## src/rtl/avalon_arb_pkg.sv

```systemverilog
// Shared types and helpers for the Avalon-ST round-robin arbiter.
// Provides the FSM state enum, channel-width helper and round-robin search function.
package avalon_arb_pkg;

   typedef enum logic {
      ST_IDLE,
      ST_LOCK
   } state_t;

   // Upper bound on sources that the search function can scan.
   localparam int MAX_SRC = 64;

   function automatic int ch_w(input int n);
      return (n > 1) ? $clog2(n) : 1;
   endfunction

   // First set bit of req, scanning ptr, ptr+1, ... modulo n; 0 when nothing is set.
   function automatic int rr_search(input logic [MAX_SRC-1:0] req, input int ptr, input int n);
      int   idx;
      logic found;
      rr_search = 0;
      found     = 1'b0;
      for (int k = 0; k < n; k++) begin
         idx = (ptr + k) % n;
         if (!found && req[idx[5:0]]) begin
            rr_search = idx;
            found     = 1'b1;
         end
      end
   endfunction

endpackage

```

## src/rtl/avalon_st_rr_arbiter_rr_pick.sv

```systemverilog
// Combinational round-robin pick: index of the first request at or after ptr, wrapping.
// 'any' is high when at least one request is present.
module rr_pick
   import avalon_arb_pkg::*;
#(
   parameter int N    = 4,
   parameter int CH_W = 2
) (
   input  logic [N-1:0]    req,
   input  logic [CH_W-1:0] ptr,
   output logic [CH_W-1:0] idx,
   output logic            any
);

   logic [MAX_SRC-1:0] req_ext;

   assign req_ext = MAX_SRC'(req);
   assign idx     = CH_W'(rr_search(req_ext, int'(ptr), N));
   assign any     = |req;

endmodule

```

## src/rtl/avalon_st_rr_arbiter.sv

```systemverilog
// Packet-locked round-robin arbiter sharing one Avalon-ST sink among N_SRC sources.
// Define ARB_OUT_REG_EN to register the output through a 2-entry skid buffer (+1 cycle latency).
module avalon_st_rr_arbiter
   import avalon_arb_pkg::*;
#(
   parameter int N_SRC     = 4,
   parameter int DATA_W    = 8,
   parameter int MAX_BEATS = 16
) (
   input  logic                      clk,
   input  logic                      reset,
   input  logic [N_SRC-1:0]          in_valid,
   output logic [N_SRC-1:0]          in_ready,
   input  logic [N_SRC*DATA_W-1:0]   in_data,
   input  logic [N_SRC-1:0]          in_eop,
   output logic                      out_valid,
   input  logic                      out_ready,
   output logic [DATA_W-1:0]         out_data,
   output logic                      out_eop,
   output logic [$clog2(N_SRC)-1:0]  out_channel,
   output logic                      out_trunc
);

   localparam int CH_W  = ch_w(N_SRC);
   localparam int CNT_W = (MAX_BEATS == 0) ? 1 : $clog2(MAX_BEATS + 1);
   localparam logic [CNT_W-1:0] LAST_CNT = CNT_W'((MAX_BEATS == 0) ? 0 : MAX_BEATS - 1);
   localparam logic [CH_W-1:0]  LAST_SRC = CH_W'(N_SRC - 1);

   state_t            state;
   logic [CH_W-1:0]   ptr;
   logic [CH_W-1:0]   grant;
   logic [CH_W-1:0]   pick_idx;
   logic              pick_any;
   logic [CNT_W-1:0]  beat_cnt;
   logic              lock;
   logic              g_valid;
   logic              g_eop;
   logic [DATA_W-1:0] g_data;
   logic              hit_max;
   logic              beat_eop;
   logic              beat_trunc;
   logic              sink_ready;
   logic              take;

   rr_pick #(
      .N    (N_SRC),
      .CH_W (CH_W)
   ) u_pick (
      .req (in_valid),
      .ptr (ptr),
      .idx (pick_idx),
      .any (pick_any)
   );

   assign lock       = (state == ST_LOCK);
   assign g_valid    = in_valid[grant];
   assign g_eop      = in_eop[grant];
   assign g_data     = in_data[grant*DATA_W +: DATA_W];
   assign hit_max    = (MAX_BEATS != 0) && (beat_cnt == LAST_CNT);
   assign beat_eop   = g_eop | hit_max;
   assign beat_trunc = hit_max & ~g_eop;
   assign take       = lock & g_valid & sink_ready;

   always_comb begin
      // NOTE: default assignment first so no path leaves in_ready unassigned (no latch).
      in_ready = '0;
      if (lock) in_ready[grant] = sink_ready;
   end

   // Grant only moves in IDLE, so a stalled beat keeps its source until accepted.
   always_ff @(posedge clk or posedge reset) begin
      if (reset) begin
         state    <= ST_IDLE;
         ptr      <= '0;
         grant    <= '0;
         beat_cnt <= '0;
      end else begin
         case (state)
            ST_IDLE: begin
               if (pick_any) begin
                  grant <= pick_idx;
                  state <= ST_LOCK;
               end
            end
            ST_LOCK: begin
               if (take) begin
                  if (beat_eop) begin
                     state    <= ST_IDLE;
                     ptr      <= (grant == LAST_SRC) ? '0 : grant + 1'b1;
                     beat_cnt <= '0;
                  end else begin
                     beat_cnt <= beat_cnt + 1'b1;
                  end
               end
            end
            default: state <= ST_IDLE;
         endcase
      end
   end

`ifdef ARB_OUT_REG_EN
   typedef struct packed {
      logic [DATA_W-1:0] data;
      logic              eop;
      logic              trunc;
      logic [CH_W-1:0]   ch;
   } beat_t;

   beat_t      buf_q [2];
   beat_t      head;
   logic       wr_ptr;
   logic       rd_ptr;
   logic [1:0] count;
   logic       push;
   logic       pop;

   assign sink_ready = (count != 2'd2);
   assign push       = take;
   assign pop        = (count != 2'd0) & out_ready;

   always_ff @(posedge clk or posedge reset) begin
      if (reset) begin
         // NOTE: only two entries, so they are reset to present zeros on the outputs after reset.
         for (int i = 0; i < 2; i++) buf_q[i] <= '0;
         wr_ptr <= 1'b0;
         rd_ptr <= 1'b0;
         count  <= 2'd0;
      end else begin
         if (push) begin
            buf_q[wr_ptr] <= '{data: g_data, eop: beat_eop, trunc: beat_trunc, ch: grant};
            wr_ptr        <= ~wr_ptr;
         end
         if (pop) rd_ptr <= ~rd_ptr;
         count <= count + {1'b0, push} - {1'b0, pop};
      end
   end

   assign head        = buf_q[rd_ptr];
   assign out_valid   = (count != 2'd0);
   assign out_data    = head.data;
   assign out_eop     = head.eop;
   assign out_trunc   = head.trunc;
   assign out_channel = head.ch;
`else
   assign sink_ready  = out_ready;
   assign out_valid   = lock & g_valid;
   assign out_data    = lock ? g_data : '0;
   assign out_eop     = lock & beat_eop;
   assign out_trunc   = lock & beat_trunc;
   assign out_channel = grant;
`endif

endmodule

```

## config.mk

```make
export PLATFORM = asap7
export DESIGN_NAME = avalon_st_rr_arbiter
export DESIGN_NICKNAME = d
export VERILOG_FILES = /design/src/rtl/avalon_arb_pkg.sv /design/src/rtl/avalon_st_rr_arbiter_rr_pick.sv /design/src/rtl/avalon_st_rr_arbiter.sv
export SDC_FILE = /design/constraint.sdc
export NUM_CORES = 1
export LEC_CHECK = 0
export ABC_CLOCK_PERIOD_IN_PS = 450
export BUFFER_PORTS_ARGS = -buffer_cell BUFx2_ASAP7_75t_R
export CORE_MARGIN = 2
export CORE_UTILIZATION = 45
export CORNER = BC
export DETAILED_ROUTE_END_ITERATION = 7
export PLACE_DENSITY_LB_ADDON = 0.25
export SKIP_CTS_REPAIR_TIMING = 1
export SYNTH_ARGS = -nofsm -noshare
export SYNTH_HDL_FRONTEND = slang
export SYNTH_SLANG_ARGS = --single-unit
```

## constraint.sdc

```tcl
# times in ps, capacitances in fF
create_clock -name clk -period 450 [get_ports clk]
set_input_delay 45 -clock clk [delete_from_list [all_inputs] [get_ports clk]]
set_output_delay 45 -clock clk [all_outputs]
set_load 5 [all_outputs]
```

## asap7_excerpts/config.mk

```make
# From asap7/config.mk (excerpt)
# A value set with ?= is a default, which the design's own settings replace.
export DONT_USE_CELLS          = *x1p*_ASAP7* *xp*_ASAP7*
export DONT_USE_CELLS          += SDF* ICG*
export MIN_ROUTING_LAYER       ?= M2
export MIN_CLK_ROUTING_LAYER   ?= M4
export MAX_ROUTING_LAYER       ?= M7
```

## asap7_excerpts/tech.lef

```lef
# From asap7/lef/asap7_tech_1x_201209.lef (excerpt)
LAYER M2
  TYPE ROUTING ;
  DIRECTION HORIZONTAL ;
  WIDTH 0.018 ;
  PITCH 0.045 0.036 ;
END M2
LAYER M3
  TYPE ROUTING ;
  DIRECTION VERTICAL ;
  PITCH 0.036 ;
  WIDTH 0.018 ;
END M3
LAYER M4
  TYPE ROUTING ;
  DIRECTION HORIZONTAL ;
  PITCH 0.048 ;
  WIDTH 0.024 ;
END M4
LAYER M5
  TYPE ROUTING ;
  DIRECTION VERTICAL ;
  PITCH 0.048 ;
  WIDTH 0.024 ;
END M5
LAYER M6
  TYPE ROUTING ;
  DIRECTION HORIZONTAL ;
  PITCH 0.064 ;
  WIDTH 0.032 ;
END M6
LAYER M7
  TYPE ROUTING ;
  DIRECTION VERTICAL ;
  PITCH 0.064 ;
  WIDTH 0.032 ;
  TYPE ROUTING ;
  DIRECTION VERTICAL ;
END M7
# From asap7/lef/asap7sc7p5t_28_R_1x_220121a.lef (excerpt)
SITE asap7sc7p5t
  CLASS CORE ;
  SIZE 0.054 BY 0.270 ;
END asap7sc7p5t
```

## asap7_excerpts/setRC.tcl

```tcl
# From asap7/setRC.tcl (excerpt)
# Resistance in kohm and capacitance in fF, per um of wire. Final timing uses extracted values instead.
set_layer_rc -layer M2 -resistance 4.62311E-02 -capacitance 1.84542E-01
set_layer_rc -layer M3 -resistance 3.63251E-02 -capacitance 1.53955E-01
set_layer_rc -layer M4 -resistance 2.03083E-02 -capacitance 1.89434E-01
set_layer_rc -layer M5 -resistance 1.93005E-02 -capacitance 1.71593E-01
set_layer_rc -layer M6 -resistance 1.18619E-02 -capacitance 1.76146E-01
set_layer_rc -layer M7 -resistance 1.25311E-02 -capacitance 1.47030E-01
set_wire_rc -signal -resistance 3.23151E-02 -capacitance 1.73323E-01
set_wire_rc -clock -resistance 5.13971E-02 -capacitance 1.44549E-01
```

## asap7_excerpts/cells.lib

```liberty
/* An excerpt, not the whole library; the values are those that the flow read. It holds, for a
   selection of cell families, the type with the most total area after synthesis of the first run.
   Some cells of the worst setup path after layout of the first run are included. Some of that
   path's arcs have their delay table, with only the index points near the path's slews and loads.
   Of an arc's conditions, only those that set its delay on the path are kept. All files have the
   units and conditions of the first. Everything else is left out. */
/* asap7/lib/NLDM/asap7sc7p5t_AO_RVT_FF_nldm_211120.lib.gz */
library (asap7sc7p5t_AO_RVT_FF_nldm_211120) {
  delay_model : table_lookup;
  capacitive_load_unit (1,ff);
  leakage_power_unit : "1pW";
  time_unit : "1ps";
  voltage_unit : "1V";
  input_threshold_pct_fall : 50;
  input_threshold_pct_rise : 50;
  nom_temperature : 0;
  nom_voltage : 0.77;
  output_threshold_pct_fall : 50;
  output_threshold_pct_rise : 50;
  slew_lower_threshold_pct_fall : 10;
  slew_lower_threshold_pct_rise : 10;
  slew_upper_threshold_pct_fall : 90;
  slew_upper_threshold_pct_rise : 90;
  operating_conditions (PVT_0P77V_0C) {
    process : 1;
    temperature : 0;
    voltage : 0.77;
  }
  lu_table_template (delay_template_7x7_x1) {
    variable_1 : input_net_transition;
    variable_2 : total_output_net_capacitance;
  }
  cell (AO21x1_ASAP7_75t_R) {
    area : 0.08748;
    leakage_power () {
      value : 82.0151;
    }
    pin (Y) {
      direction : output;
      function : "(A1 * A2) + (B)";
      timing () {
        related_pin : "A1";
        timing_sense : positive_unate;
        timing_type : combinational;
        cell_fall (delay_template_7x7_x1) {
          index_1 ("80, 160, 320");
          index_2 ("0.72, 1.44");
          values ( \
            "28.8652, 31.261", \
            "37.7409, 40.306", \
            "51.3679, 54.197" \
          );
        }
      }
    }
    pin (A1) {
      direction : input;
      capacitance : 0.620008;
      rise_capacitance : 0.620008;
      fall_capacitance : 0.611597;
    }
    pin (A2) {
      direction : input;
      capacitance : 0.634173;
      rise_capacitance : 0.634173;
      fall_capacitance : 0.634001;
    }
    pin (B) {
      direction : input;
      capacitance : 0.634463;
      rise_capacitance : 0.626818;
      fall_capacitance : 0.634463;
    }
  }
}
/* asap7/lib/NLDM/asap7sc7p5t_INVBUF_RVT_FF_nldm_220122.lib.gz */
library (asap7sc7p5t_INVBUF_RVT_FF_nldm_211120) {
  lu_table_template (delay_template_7x7_x1) {
    variable_1 : input_net_transition;
    variable_2 : total_output_net_capacitance;
  }
  cell (BUFx2_ASAP7_75t_R) {
    area : 0.0729;
    pin (Y) {
      direction : output;
      function : "A";
      timing () {
        related_pin : "A";
        timing_sense : positive_unate;
        timing_type : combinational;
        cell_fall (delay_template_7x7_x1) {
          index_1 ("10, 20, 40");
          index_2 ("2.88, 5.76");
          values ( \
            "17.2451, 21.0313", \
            "20.3794, 24.1683", \
            "25.2633, 29.1814" \
          );
        }
      }
    }
    pin (A) {
      direction : input;
      capacitance : 0.577042;
      rise_capacitance : 0.577042;
      fall_capacitance : 0.576706;
    }
  }
  cell (INVx1_ASAP7_75t_R) {
    area : 0.04374;
    pin (Y) {
      direction : output;
      function : "!A";
      timing () {
        related_pin : "A";
        timing_sense : negative_unate;
        timing_type : combinational;
        cell_fall (delay_template_7x7_x1) {
          index_1 ("40, 80, 160");
          index_2 ("5.76, 11.52, 23.04, 46.08");
          values ( \
            "27.2499, 40.9069, 67.4718, 120.526", \
            "35.6269, 53.035, 80.1167, 133.667", \
            "45.8437, 69.4384, 104.651, 159.314" \
          );
        }
      }
    }
    pin (A) {
      direction : input;
      capacitance : 0.683716;
      rise_capacitance : 0.683678;
      fall_capacitance : 0.683716;
    }
  }
}
/* asap7/lib/NLDM/asap7sc7p5t_OA_RVT_FF_nldm_211120.lib.gz */
library (asap7sc7p5t_OA_RVT_FF_nldm_211120) {
  lu_table_template (delay_template_7x7_x1) {
    variable_1 : input_net_transition;
    variable_2 : total_output_net_capacitance;
  }
  cell (OA211x2_ASAP7_75t_R) {
    area : 0.11664;
    leakage_power () {
      value : 109.87;
    }
    pin (Y) {
      direction : output;
      function : "(A1 * B * C) + (A2 * B * C)";
      timing () {
        related_pin : "B";
        timing_sense : positive_unate;
        timing_type : combinational;
        when : "(A1 * A2 * C)";
        cell_fall (delay_template_7x7_x1) {
          index_1 ("5, 10");
          index_2 ("1.44, 2.88");
          values ( \
            "25.5709, 28.4498", \
            "27.1545, 30.0301" \
          );
        }
      }
    }
    pin (A1) {
      direction : input;
      capacitance : 0.541166;
      rise_capacitance : 0.536639;
      fall_capacitance : 0.541166;
    }
    pin (A2) {
      direction : input;
      capacitance : 0.570419;
      rise_capacitance : 0.570067;
      fall_capacitance : 0.570419;
    }
    pin (B) {
      direction : input;
      capacitance : 0.437017;
      rise_capacitance : 0.437017;
      fall_capacitance : 0.430291;
    }
    pin (C) {
      direction : input;
      capacitance : 0.447261;
      rise_capacitance : 0.447261;
      fall_capacitance : 0.439142;
    }
  }
}
/* asap7/lib/NLDM/asap7sc7p5t_SIMPLE_RVT_FF_nldm_211120.lib.gz */
library (asap7sc7p5t_SIMPLE_RVT_FF_nldm_250407) {
  lu_table_template (delay_template_7x7) {
    variable_1 : input_net_transition;
    variable_2 : total_output_net_capacitance;
  }
  cell (AND2x2_ASAP7_75t_R) {
    area : 0.08748;
    cell_leakage_power : 91.3895;
    leakage_power () {
      value : 91.3895;
    }
    pin (Y) {
      direction : output;
      function : "(A * B)";
    }
    pin (A) {
      direction : input;
      capacitance : 0.565527;
      rise_capacitance : 0.565527;
      fall_capacitance : 0.554236;
    }
    pin (B) {
      direction : input;
      capacitance : 0.577011;
      rise_capacitance : 0.576139;
      fall_capacitance : 0.577011;
    }
  }
  cell (OR2x2_ASAP7_75t_R) {
    area : 0.08748;
    cell_leakage_power : 106.799;
    leakage_power () {
      value : 106.799;
    }
    pin (Y) {
      direction : output;
      function : "(A) + (B)";
      timing () {
        related_pin : "B";
        timing_sense : positive_unate;
        timing_type : combinational;
        cell_fall (delay_template_7x7) {
          index_1 ("5, 10, 20");
          index_2 ("1.44, 2.88");
          values ( \
            "16.225, 18.6723", \
            "17.7157, 20.1673", \
            "20.7449, 23.1828" \
          );
        }
      }
    }
    pin (A) {
      direction : input;
      capacitance : 0.574119;
      rise_capacitance : 0.561511;
      fall_capacitance : 0.574119;
    }
    pin (B) {
      direction : input;
      capacitance : 0.572042;
      rise_capacitance : 0.572042;
      fall_capacitance : 0.571471;
    }
  }
}
/* asap7/lib/NLDM/asap7sc7p5t_SEQ_RVT_FF_nldm_220123.lib */
library (asap7sc7p5t_SEQ_RVT_FF_nldm_220123) {
  lu_table_template (delay_template_7x7) {
    variable_1 : input_net_transition;
    variable_2 : total_output_net_capacitance;
  }
  cell (DFFASRHQNx1_ASAP7_75t_R) {
    area : 0.37908;
    leakage_power () {
      value : 190.671;
    }
    pin (QN) {
      direction : output;
      function : "IQN";
      timing () {
        related_pin : "CLK";
        timing_sense : non_unate;
        timing_type : rising_edge;
        cell_rise (delay_template_7x7) {
          index_1 ("10, 20");
          index_2 ("23.04, 46.08");
          values ( \
            "104.727, 165.441", \
            "107.432, 168.159" \
          );
        }
      }
    }
    pin (CLK) {
      direction : input;
      capacitance : 0.503152;
      rise_capacitance : 0.503152;
      fall_capacitance : 0.502958;
    }
    pin (D) {
      direction : input;
      capacitance : 0.623429;
      rise_capacitance : 0.623429;
      fall_capacitance : 0.620511;
    }
    pin (RESETN) {
      direction : input;
      capacitance : 0.802909;
      rise_capacitance : 0.802909;
      fall_capacitance : 0.800303;
    }
    pin (SETN) {
      direction : input;
      capacitance : 1.16446;
      rise_capacitance : 1.16211;
      fall_capacitance : 1.16446;
    }
    ff (IQN,IQNN) {
      clear : "!SETN";
      clocked_on : "CLK";
      next_state : "!D";
      preset : "!RESETN";
    }
  }
}
```

# After elaboration in Yosys (flattened, before gate mapping)
# Index checks and enable logic that the tools add are counted.
dict set report op_classes {
  mux 29
  n_shift 1
  eq_ne 2
  order_cmp 6
  n_reduce_logical 14
  add_sub_neg 5
  n_bitwise 12
}
# operator n
set op_table {}
lappend op_table {{32-bit by 6-bit variable part select with 8-bit output} 1}
lappend op_table {{6-bit by 7-bit < comparator with 1-bit output (second input constant)} 3}
lappend op_table {{1-bit two-way mux} 13}
lappend op_table {{2-bit two-way mux} 5}
lappend op_table {{1-bit binary-select mux with 3-bit select} 3}
lappend op_table {{8-bit two-way mux} 1}
lappend op_table {{2-bit by 7-bit < comparator with 1-bit output (second input constant)} 1}
lappend op_table {{1-bit binary-select mux with 2-bit select} 3}
lappend op_table {{2-bit OR reduction} 3}
lappend op_table {{5-bit by 1-bit adder with 5-bit output (second input constant)} 1}
lappend op_table {{1-bit AND} 5}
lappend op_table {{5-bit by 4-bit equality test with 1-bit output (second input constant)} 1}
lappend op_table {{5-bit two-way mux} 1}
lappend op_table {{2-bit by 1-bit adder with 2-bit output (second input constant)} 2}
lappend op_table {{2-bit adder (second input constant)} 2}
lappend op_table {{4-bit AND} 1}
lappend op_table {{1-bit logical AND} 4}
lappend op_table {{4-bit two-way mux} 1}
lappend op_table {{2-bit AND reduction} 2}
lappend op_table {{4-bit OR reduction} 1}
lappend op_table {{1-bit AND (first input constant)} 3}
lappend op_table {{1-bit logical NOT} 3}
lappend op_table {{2-bit by 3-bit < comparator with 1-bit output (second input constant)} 1}
lappend op_table {{3-bit AND reduction} 1}
lappend op_table {{6 further kinds} 7}
dict set report word_totals {
  reg_bits 10
}

# Longest topological paths before layout
# Gate-level depths: netlist of the first run.
dict set report depth {
  word_depth 13
  ltp_mapped 6
  ltp_nobuf 5
}

# By module
# Synthesis of the first run repeated with hierarchy kept, for this count alone.
dict set report unflattened {
  hier_cells 146
  area_unflattened_um2 16.023
}
# module area_per_inst_um2 seq_area_each_um2 n_inst cells_per_inst
set by_module_without_submodules {}
lappend by_module_without_submodules {avalon_st_rr_arbiter 14.624 3.791 1 131}
lappend by_module_without_submodules {rr_pick 1.400 0.000 1 15}

# Worst setup path before layout of the first run
# OpenSTA, ideal clock, no wires.
dict set report synth_timing {
  path_kind {register to output}
  from {register grant[1], in the netlist out_channel[1]}
  to {output out_data[2]}
  setup_slack_ps 230.2
  arrival_ps 174.8
  path_stages_with_launch 7
  path_buffers 3
  cell_sequence {DFFASRHQNx1 > BUFx6f > BUFx2 > BUFx2 > AND2x2 > AO21x1 > OA211x2}
}
dict set report synth_via {
  elab_chain_len 2
}
# item line
set synth_rtl {}
lappend synth_rtl {{start: declaration} avalon_st_rr_arbiter.sv:31} ;# logic [CH_W-1:0] grant;
lappend synth_rtl {{start signal: assignment} avalon_st_rr_arbiter.sv:81} ;# grant <= pick_idx;
lappend synth_rtl {{32-bit by 6-bit variable part select with 8-bit output} avalon_st_rr_arbiter.sv:58} ;# assign g_data = in_data[grant*DATA_W +: DATA_W];
lappend synth_rtl {{8-bit two-way mux} avalon_st_rr_arbiter.sv:147} ;# assign out_data = lock ? g_data : '0;
lappend synth_rtl {{end: declaration} avalon_st_rr_arbiter.sv:18} ;# output logic [DATA_W-1:0] out_data,
# Every way passes these cells.

# Worst setup path in the final report of the first run
dict set report layout_timing {
  from {register grant[1], in the netlist out_channel[1]}
  to {output out_data[3]}
}
# Same word-level chain as after synthesis.

# The excerpt's cells in the synthesized netlist of the first run
# lib_cell n area_um2
set synth_cell_usage {}
lappend synth_cell_usage {DFFASRHQNx1 10 3.791}
lappend synth_cell_usage {AO21x1 22 1.925}
lappend synth_cell_usage {AND2x2 19 1.662}
lappend synth_cell_usage {OA211x2 13 1.516}
lappend synth_cell_usage {OR2x2 11 0.962}
lappend synth_cell_usage {INVx1 15 0.656}
lappend synth_cell_usage {BUFx2 6 0.437}
lappend synth_cell_usage {{other types (17)} 40 4.272}
lappend synth_cell_usage {total 136 15.222}

# Cell delays on the worst setup path of the routed design of the first run
# Extracted parasitics: loads include the wires, and delays are computed at the effective capacitance, not at the whole load.
dict set report layout_path_start {
  path_kind {register to output}
  launch_clock_arrival_ps 29.6
}
# lib_cell pins edges wire_delay_in_ps input_transition_ps load_fF cell_delay_ps out_arrival_ps
set layout_arcs {}
lappend layout_arcs {DFFASRHQNx1 {CLK -> QN} {rise -> rise} 0.0 15.2 23.07 104.3 133.9}
lappend layout_arcs {INVx1 {A -> Y} {rise -> fall} 3.7 150.9 12.95 71.4 209.0}
lappend layout_arcs {AO21x1 {A1 -> Y} {fall -> fall} 1.0 97.3 0.68 30.6 240.6}
lappend layout_arcs {OR2x2 {B -> Y} {fall -> fall} 0.1 9.0 0.86 16.4 257.1}
lappend layout_arcs {OA211x2 {B -> Y} {fall -> fall} 0.1 8.2 0.69 25.1 282.2}
lappend layout_arcs {BUFx2 {A -> Y} {fall -> fall} 0.1 10.0 5.33 19.9 302.2}
dict set report layout_path_end {
  arrival_ps 303.2
  required_time_ps 405.0
  setup_slack_ps 101.8
}

==> reports/summary.txt, run 1 <==
=====================================================================================
Overall global routing resource usage                                          0.0551
Area of the multi-input gates                                                9.94 µm²
Total cell area at the placement stage                                       20.4 µm²
Top cells by area in the synthesized netlist                             DFFASRHQNx1_ASAP7_75t_R, AO21x1_ASAP7_75t_R, AND2x2_ASAP7_75t_R
Post-route DRC                                                                      0
Area overhead of the layout relative to synthesis                               36.3%
Ports                                                                              60
R2r endpoint                                                             beat_cnt[1]$_DFFE_PP0P_
Worst skew pair latency                                                         30 ps
Share of the synthesized area in the top cell type                              0.249
Fraction of layout cells with a size suffix above 1                             0.565
Min Clock Period, post-route                                                   348 ps
Number of flip-flops and latches in the synthesized netlist                        10
Max clock buf depth                                                                 2
Count of mapped cells out of synthesis                                            136
VDD IR-drop max                                                               7.83 mV
Worst clock skew                                                              2.12 ps
Unrepaired setup endpoints after global routing                                 false
Pre-CTS setup slack                                                            137 ps
Path category of the worst min-delay check                               input pin to async pin
Sequential fraction of the synthesis area                                       0.249
Largest family of logic cells by synthesized area                        compound AO/OA/AOI/OAI gates
Antenna Diode Count                                                                 0
Ratio of routed vias to standard cells                                           6.05
Final layout net count                                                            244
Router iterations before antenna repair                                             4
Outcome                                                                  finished, final reports clean
Maximum Capacitance Violations                                                      0
Initial cell density of the core                                                0.492
Worst reg-to-reg setup slack                                                   177 ps
Number of core rows                                                                20
Area of the mapped netlist                                                   15.2 µm²
Post-synthesis share of cell area spent on xor and xnor gates                  0.0105
Post-synthesis share of cell area spent on and, or, nand and nor gates          0.282
Family of cells with the greatest summed delay on the critical path        flip-flops
Final design area excluding fillers                                          20.7 µm²
First-pass GRT wire length                                                     700 µm
Hold violation total from the final report                                          0
Total overflow reported by the global router                                        0
Logic depth of the worst register-to-register path                                  5
Post-route ant nets                                                                 0
Worst path arrival time                                                        303 ps
Critical Path Start Type                                                     register
Final setup fails                                                                   0
Worst Hold Slack                                                              25.3 ps
DIE HEIGHT                                                                    9.82 µm
Die span in x                                                                 9.82 µm
Number of max-slew violations in the final report                                   0
Placeable core region                                                        30.9 µm²
Inserted Clock Buffers                                                              3
Via count of the first global-routing pass                                       1471
Maximum single-stage delay on the critical path                                104 ps
Critical path, cell by cell                                              INVx1 > AO21x1 > OR2x2 > OA211x2 > BUFx2
Sequential cell area                                                         3.79 µm²
Count of different cell masters after synthesis                                    24
Clock sinks                                                                        10
DPL Wire Length                                                                376 µm
Final TNS setup                                                                  0 ps
Synthesized area per cell                                                   0.112 µm²
Maximum fanout encountered on the critical timing path                             30
Fraction of the mapped netlist area in compound gates                           0.361
Die outline area                                                             96.3 µm²
Leakage power of the design                                                   11.5 nW
CTS H-Tree Depth                                                                    1
Final core utilization                                                          0.671
Clock root buffer                                                        BUFx2_ASAP7_75t_R
Achievable clock frequency                                                   2.87 GHz
Number of buffers added on ports                                                   59
R2R Path Start                                                           out_channel[0]$_DFFE_PP0P_
Crit path launch                                                         out_channel[1]$_DFFE_PP0P_
Adder and majority cell fraction of the synthesized area                            0
Buf/Inv on CP                                                                       2
Placer Congestion                                                               0.494
Yosys warnings                                                                      1
Worst relative slew slack                                                       0.527
Violation count after the first detailed-routing iteration                         21
Clock slew seen by the registers of the worst setup and hold paths              15 ps
Worst setup margin                                                             102 ps
Start-to-end type of the worst setup path                                register to output pin
Pwr per Cell Area                                                        21100 mW/mm²
Routed length per instance                                                    1.82 µm
Total number of vias                                                             1453
Transition time at the pin with the least slew margin                          151 ps
Cell with the biggest individual delay on the critical path              DFFASRHQNx1_ASAP7_75t_R
TritonCTS clock tree                                                            built
Crit. End Element                                                          output pin
Cell taking the most area after synthesis                                DFFASRHQNx1_ASAP7_75t_R
Data required time of the critical path                                        405 ps
Fill cell count                                                                   188
Wire length reported by the detailed router                                    436 µm
Maximum number of pins on one net before global-route repair                       31
Final cycle utilization of the critical path                                    0.774
=====================================================================================
cell usage after synthesis, drive strengths merged:
| library cell | n |
|---|---|
| NOR2 | 3 |
| OAI21 | 4 |
| OA211 | 13 |
| OR2 | 11 |
| OA21 | 4 |
| DFFASRHQN | 10 |
| NAND2 | 4 |
| AO21 | 23 |
| AOI22 | 1 |
| BUF | 8 |
| OR4 | 3 |
| XOR2 | 1 |
| OR3 | 3 |
| AOI21 | 4 |
| TIEHI | 1 |
| AOI211 | 2 |
| AND4 | 3 |
| AND3 | 2 |
| AND2 | 19 |
| AO32 | 1 |
| INV | 16 |
layer usage:
metal / wire [µm] / track usage / share of wire
M7: 0 / 0 / 0
M6: 0 / 0 / 0
M5: 39 / 0.0321 / 0.089
M4: 46 / 0.0295 / 0.11
M3: 218 / 0.115 / 0.50
M2: 132 / 0.0930 / 0.30
how the worst max path moves through the flow:
stage / endpoint / cells after the start / slack, ps
final: out_data[3] / 5 / 102
after global routing: out_data[4] / 5 / 89
after CTS: out_data[3] / 5 / 103
after detailed placement: out_data[3] / 5 / 137
after global placement: out_data[3] / 5 / 142
after floorplan: out_data[2] / 6 / 230
kinds of logic (layout without fill, tap and decap cells):
| kind of cell | count (synthesis) | after routing |
|---|---|---|
| AOI/OAI and AO/OA | 52 | 52 |
| and+or+nand+nor | 48 | 48 |
| DFF | 10 | 10 |
| xor gates and xnor gates | 1 | 1 |
| other | 1 | 10 |
| buffers and inverters | 24 | 79 |
sequential cells by signal, summed over array words and instances, names as in the netlist:
register / flops
beat_cnt: 5
out_channel: 2
ptr: 2
lock: 1
through the flow:
stage                     cells  power (mW)
after floorplan             145       0.353
after global placement      236       0.406
after detailed placement    236       0.411
after CTS                   240       0.442
after global routing        240       0.455
final                       240       0.438
where the power goes:
part	internal, mW	switching [mW]	total (mW)
clock	0.0188	0.0119	0.0307
combinational	0.160	0.157	0.317
sequential	0.0539	0.0368	0.0907
worst register-to-register path, stage by stage (launching register included):
cell	delay [ps]
DFFASRHQNx1_ASAP7_75t_R	78
INVx2_ASAP7_75t_R	34
OA211x2_ASAP7_75t_R	41
OR4x1_ASAP7_75t_R	52
AO21x2_ASAP7_75t_R	35
OA211x2_ASAP7_75t_R	28
area by class of cell:
type	instances	area share
clock buffers	4	0.0190
inverters	16	0.0344
multi-input cells	101	0.479
flip-flops and latches	10	0.183
well taps	40	0.0562
tie cells	10	0.0211
repair buffers	59	0.207
layout by cell type, fill, tap and decap left out:
cell type	n
AO32x1_ASAP7_75t_R	1
AO21x2_ASAP7_75t_R	1
AO21x1_ASAP7_75t_R	22
XOR2x2_ASAP7_75t_R	1
AOI21x1_ASAP7_75t_R	4
NOR2x1_ASAP7_75t_R	3
AOI22x1_ASAP7_75t_R	1
OR2x2_ASAP7_75t_R	11
AND3x1_ASAP7_75t_R	2
OR3x1_ASAP7_75t_R	3
NAND2x1_ASAP7_75t_R	4
OA211x2_ASAP7_75t_R	13
INVx1_ASAP7_75t_R	15
OA21x2_ASAP7_75t_R	4
TIEHIx1_ASAP7_75t_R	10
OAI21x1_ASAP7_75t_R	4
AND2x2_ASAP7_75t_R	19
AND4x1_ASAP7_75t_R	3
BUFx8_ASAP7_75t_R	1
OR4x1_ASAP7_75t_R	3
DFFASRHQNx1_ASAP7_75t_R	10
INVx2_ASAP7_75t_R	1
AOI211x1_ASAP7_75t_R	2
BUFx2_ASAP7_75t_R	62
(Power assumes the default switching activity.)
==> inputs of run 2 (changes only) <==
ABC_CLOCK_PERIOD_IN_PS = 300   (was 450)
CORE_UTILIZATION = 43   (was 45)
clock period = 300 ps   (was 450 ps; I/O delays follow)
==> reports/summary.txt, run 2 (synthesis gave the netlist of run 1 again) <==
=====================================================================================
Sequential cell fraction of total power                                         0.172   -0.035
Area overhead of the layout relative to synthesis                               37.8%
R2r endpoint                                                             beat_cnt[1]$_DFFE_PP0P_
Ratio of routed vias to standard cells                                           5.99   -1.1%
Pwr per Cell Area                                                        30900 mW/mm²   +46%
Final TNS setup                                                                  0 ps   unchanged
VDD IR-drop max                                                               17.7 mV   +130%
Via count of the first global-routing pass                                       1397   -5.0%
Die outline area                                                             99.0 µm²   +2.7%
Fill cell count                                                                   197   +4.8%
Violation count after the first detailed-routing iteration                         32   +52%
Worst relative slew slack                                                       0.777   +0.250
Clock sinks                                                                        10   unchanged
Total cell area at the placement stage                                       20.8 µm²   +2.0%
TritonCTS clock tree                                                            built
Overall global routing resource usage                                          0.0504   -0.00470
First-pass GRT wire length                                                     664 µm   -5.1%
Critical Path Start Type                                                     register
R2R Path Start                                                           out_channel[0]$_DFFE_PP0P_
Number of core rows                                                                21   +5.0%
Maximum Capacitance Violations                                                      0   unchanged
DPL Wire Length                                                                361 µm   -3.9%
Clock Power Share                                                               0.045   -0.025
Switching component of the power                                               308 µW   +49%
Worst reg-to-reg setup slack                                                    56 ps   -121 ps
Sequential cell area                                                         3.79 µm²   unchanged
Unrepaired setup endpoints after global routing                                 false
Internal Power                                                                 340 µW   +46%
Achievable clock frequency                                                   4.09 GHz
Post-route DRC                                                                      0   unchanged
Worst clock skew                                                              1.39 ps   -0.724 ps
Number of buffers added on ports                                                   59   unchanged
Start-to-end type of the worst setup path                                register to output pin
Commonest cells after routing, fill and taps aside                       BUFx2_ASAP7_75t_R, AO21x1_ASAP7_75t_R, AND2x2_ASAP7_75t_R
Clock slew seen by the registers of the worst setup and hold paths              13 ps   -2 ps
Worst skew pair latency                                                         28 ps   about the same
Register with the most flip-flops                                            beat_cnt
Data required time of the critical path                                        270 ps   -135 ps
Final setup fails                                                                   0   unchanged
Path category of the worst min-delay check                               input pin to async pin
Wire length reported by the detailed router                                    412 µm   -5.5%
CTS H-Tree Depth                                                                    1   unchanged
Leakage power of the design                                                   11.6 nW   +1.1%
Placeable core region                                                        33.4 µm²   +8.0%
Final design area excluding fillers                                          21.0 µm²   +1.1%
Min Clock Period, post-route                                                   245 ps
Final cycle utilization of the critical path                                    0.816
Number of max-slew violations in the final report                                   0   unchanged
Hold violation total from the final report                                          0   unchanged
Inserted Clock Buffers                                                              3   unchanged
Max clock buf depth                                                                 2   unchanged
Combinational share of power                                                    0.783   +0.060
Outcome                                                                  finished, final reports clean
Most frequent standard cell in the layout excluding fill and tap cells   BUFx2_ASAP7_75t_R
Initial cell density of the core                                                0.456   -0.0364
Fraction of layout cells with a size suffix above 1                             0.571   +0.00643
Router iterations before antenna repair                                             4   unchanged
Die span in x                                                                 9.95 µm   +1.4%
Maximum number of pins on one net before global-route repair                       19   -39%
Maximum fanout encountered on the critical timing path                             13   -57%
Placer Congestion                                                               0.497   +0.55%
Flip-flop count of the largest register, all copies and words added                 5   unchanged
Antenna Diode Count                                                                 0   unchanged
Total overflow reported by the global router                                        0   unchanged
DIE HEIGHT                                                                    9.95 µm   +1.4%
Worst path arrival time                                                        215 ps   -89 ps
Crit. End Element                                                          output pin
Transition time at the pin with the least slew margin                         71.4 ps   -79.9 ps
Ports                                                                              60   unchanged
Final layout net count                                                            248   +1.6%
Total number of vias                                                             1467   +0.96%
Routed length per instance                                                    1.68 µm   -7.4%
Area of the multi-input gates                                                9.94 µm²   unchanged
Logic depth of the worst register-to-register path                                  5   unchanged
Clock root buffer                                                        BUFx2_ASAP7_75t_R
Post-route ant nets                                                                 0   unchanged
Switching part of the total power                                               0.475   +0.00488
=====================================================================================
==> run 2: changes by cell type in the layout (fill, tap and decap cells not counted), sizes merged <==
cell,delta
BUF,+3
==> run 2: critical path, stage by stage, from the launching register on <==
cell and delay (ps):
DFFASRHQNx1_ASAP7_75t_R 63, INVx2_ASAP7_75t_R 25, OA211x2_ASAP7_75t_R 38, OR2x2_ASAP7_75t_R 23, AND3x1_ASAP7_75t_R 15, BUFx2_ASAP7_75t_R 19
==> run 2: per-stage QoR <==
stage	std cells	power, mW	util	setup slack, ps	hold slack (ps)
finish	245	0.647	0.629	55.3	12.7
global route	245	0.671	0.629	47.6	14.8
CTS	245	0.653	0.629	55.9	13.2
detailed placement	242	0.624	0.622	58.2	40.4
global placement	242	0.619	0.622	60.9	39.5
floorplan	145	0.530	-	95.2	28.1
==> run 2: layout make-up <==
| type | count | share of cell area |
|---|---|---|
| Clock buffer | 3 | 0.0104 |
| Inverter | 16 | 0.0341 |
| Multi-Input combinational cell | 101 | 0.474 |
| Sequential cell | 10 | 0.181 |
| Tap cell | 42 | 0.0584 |
| Tie cell | 10 | 0.0208 |
| Timing Repair Buffer | 63 | 0.222 |
==> run 2: how the worst max path moves through the flow <==
stage,start,endpoint,slack [ps],cells past startpoint
after floorplan,out_channel[1]$_DFFE_PP0P_,out_data[2],95,6
after detailed placement,out_channel[0]$_DFFE_PP0P_,beat_cnt[1]$_DFFE_PP0P_,58,5
after global routing,out_channel[0]$_DFFE_PP0P_,out_trunc,48,5
after global placement,out_channel[0]$_DFFE_PP0P_,beat_cnt[1]$_DFFE_PP0P_,61,5
after CTS,out_channel[0]$_DFFE_PP0P_,out_trunc,56,5
final,out_channel[0]$_DFFE_PP0P_,out_trunc,55,5
==> run 2: metal layers <==
layer | routed length [µm] | vias to the layer above | track usage
M1 | - | 594 | -
M2 | 133 | 725 | 0.0929
M3 | 192 | 111 | 0.0978
M4 | 51 | 37 | 0.0254
M5 | 36 | 0 | 0.0321
M6 | 0 | 0 | 0
M7 | 0 | - | 0
==> run 2: power by group through the flow <==
stage,Clock (mW),Sequential [mW],Combinational [mW]
floorplan,0,0.108,0.422
global placement,0,0.112,0.508
detailed placement,0,0.113,0.511
CTS,0.0294,0.112,0.512
global route,0.0307,0.114,0.527
finish,0.0294,0.111,0.507
==> inputs of run 3 (changes only) <==
ABC_CLOCK_PERIOD_IN_PS = 260   (was 300)
CORE_UTILIZATION = 45   (was 43)
clock period = 260 ps   (was 300 ps; I/O delays follow)
==> reports/summary.txt, run 3 (synthesis gave the netlist of run 1 again) <==
=====================================================================================
CTS H-Tree Depth                                                                    1   unchanged
Unrepaired setup endpoints after global routing                                 false
Die outline area                                                             96.3 µm²   -2.7%
DIE HEIGHT                                                                    9.82 µm   -1.3%
Clock sinks                                                                        10   unchanged
Post-route insts no fill                                                          244   -0.41%
Placeable core region                                                        30.9 µm²   -7.4%
Pwr per Cell Area                                                        35900 mW/mm²   +16%
Critical Path Start Type                                                     register
Maximum single-stage delay on the critical path                                 56 ps   -7 ps
Outcome                                                                  finished, final reports clean
Final TNS setup                                                                  0 ps   unchanged
Initial cell density of the core                                                0.492   +0.0364
TritonCTS clock tree                                                            built
Number of core rows                                                                20   -4.8%
Via count of the first global-routing pass                                       1425   +2.0%
Max clock buf depth                                                                 2   unchanged
Router iterations before antenna repair                                             4   unchanged
Wire length reported by the detailed router                                    432 µm   +4.9%
Transition time at the pin with the least slew margin                         88.4 ps   +17.0 ps
Achievable clock frequency                                                   4.03 GHz
Hold violation total from the final report                                          0   unchanged
First-pass GRT wire length                                                     675 µm   +1.7%
Buf/Inv on CP                                                                       2   unchanged
Maximum fanout encountered on the critical timing path                             23   +10
Area overhead of the layout relative to synthesis                               38.0%
Final cycle utilization of the critical path                                    0.955
Path category of the worst min-delay check                               input pin to async pin
Total number of vias                                                             1444   -1.6%
Clock root buffer                                                        BUFx2_ASAP7_75t_R
M2 routed wirelength after detailed routing                                    128 µm   -3.8%
Min Clock Period, post-route                                                   248 ps
Number of max-slew violations in the final report                                   0   unchanged
Start-to-end type of the worst setup path                                register to output pin
Final layout net count                                                            249   +0.40%
Worst relative slew slack                                                       0.724   -0.0531
Antenna Diode Count                                                                 0   unchanged
M4 layer wire length in the routed design                                       55 µm   +7.8%
Maximum number of pins on one net before global-route repair                       24   +5
Ratio of routed vias to standard cells                                           5.92   -1.2%
Worst skew pair latency                                                         28 ps   about the same
Inserted Clock Buffers                                                              3   unchanged
Placer Congestion                                                               0.493   -0.77%
Total overflow reported by the global router                                        0   unchanged
Crit. End Element                                                          output pin
Violation count after the first detailed-routing iteration                         43   +34%
Leakage power of the design                                                   11.7 nW   +0.65%
Post-route ant nets                                                                 0   unchanged
Overall global routing resource usage                                          0.0534   +0.00299
Maximum Capacitance Violations                                                      0   unchanged
Data required time of the critical path                                        234 ps   -36 ps
VDD IR-drop max                                                               14.4 mV   -18%
Worst clock skew                                                              1.35 ps   -0.0401 ps
Register with the most flip-flops                                            beat_cnt
DPL Wire Length                                                                380 µm   +5.2%
Die span in x                                                                 9.82 µm   -1.3%
Clock slew seen by the registers of the worst setup and hold paths              13 ps   about the same
Flip-flop count of the largest register, all copies and words added                 5   unchanged
Routed length per instance                                                    1.77 µm   +5.3%
Number of buffers added on ports                                                   59   unchanged
Family of cells with the greatest summed delay on the critical path      simple AND/OR/NAND/NOR gates
Worst path arrival time                                                        222 ps   +8 ps
Critical path, cell by cell                                              BUFx3 > NAND2x1 > OA211x2 > OR2x2 > AND3x1 > BUFx2
Most frequent standard cell in the layout excluding fill and tap cells   BUFx2_ASAP7_75t_R
DR WL M3                                                                       211 µm   +9.9%
Placed cells                                                                      239   -1.2%
Ports                                                                              60   unchanged
Fill cell count                                                                   192   -2.5%
Fraction of layout cells with a size suffix above 1                             0.574   +0.00210
Cell with the biggest individual delay on the critical path              DFFASRHQNx1_ASAP7_75t_R
Post-route DRC                                                                      0   unchanged
Commonest cells after routing, fill and taps aside                       BUFx2_ASAP7_75t_R, AO21x1_ASAP7_75t_R, AND2x2_ASAP7_75t_R
Worst Hold Slack                                                              9.57 ps   -3.15 ps
Final setup fails                                                                   0   unchanged
=====================================================================================
==> run 3: cell types whose count changed in the layout (fill, tap and decap cells not counted) <==
| cell | previous run | this run |
|---|---|---|
| BUFx3_ASAP7_75t_R | 4 | 5 |
==> run 3: layer usage <==
layer	up-vias	part of all wire	track usage
M3	94	0.49	0.108
M6	0	0	0
M1	596	-	-
M7	-	0	0
M4	41	0.13	0.0395
M2	713	0.30	0.0869
M5	0	0.088	0.0279
==> run 3: report_power, final <==
part           internal (mW)  switching (mW)  total [mW]
clock network         0.0155          0.0184      0.0339
logic                  0.287           0.307       0.594
registers             0.0933          0.0332       0.127
total                  0.396           0.358       0.754
==> run 3: cell type report <==
cell class | count | area [µm²] | share of cell area
clock buffer | 3 | 0.219 | 0.0104
inverter | 16 | 0.714 | 0.0340
multi-input combinational | 101 | 9.94 | 0.473
sequential | 10 | 3.79 | 0.180
tap | 40 | 1.17 | 0.0555
tie | 10 | 0.437 | 0.0208
timing repair buffer | 64 | 4.74 | 0.226
==> run 3: final timing paths <==
check,start,end,slack (ps),depth (start not counted)
setup / recovery,out_channel[1]$_DFFE_PP0P_,out_trunc,12,6
hold / removal,reset,beat_cnt[1]$_DFFE_PP0P_,10,2
setup reg to reg,out_channel[1]$_DFFE_PP0P_,beat_cnt[1]$_DFFE_PP0P_,33,6
hold reg to reg,beat_cnt[3]$_DFFE_PP0P_,beat_cnt[3]$_DFFE_PP0P_,40,1
max in group asynchronous,reset,out_channel[0]$_DFFE_PP0P_,239,2
min in group clk,in_valid[3],out_channel[1]$_DFFE_PP0P_,30,4
==> run 3: stage by stage <==
stage | setup WS [ps] | instance area [µm²] | power [mW] | util
2_1_floorplan | 59.2 | 15.6 | 0.612 | -
3_3_place_gp | 39.5 | 20.6 | 0.710 | 0.667
3_5_place_dp | 34.8 | 20.6 | 0.716 | 0.667
4_1_cts | 4.77 | 20.8 | 0.750 | 0.674
5_1_grt | 4.57 | 21.0 | 0.780 | 0.680
6_report | 11.6 | 21.0 | 0.754 | 0.680
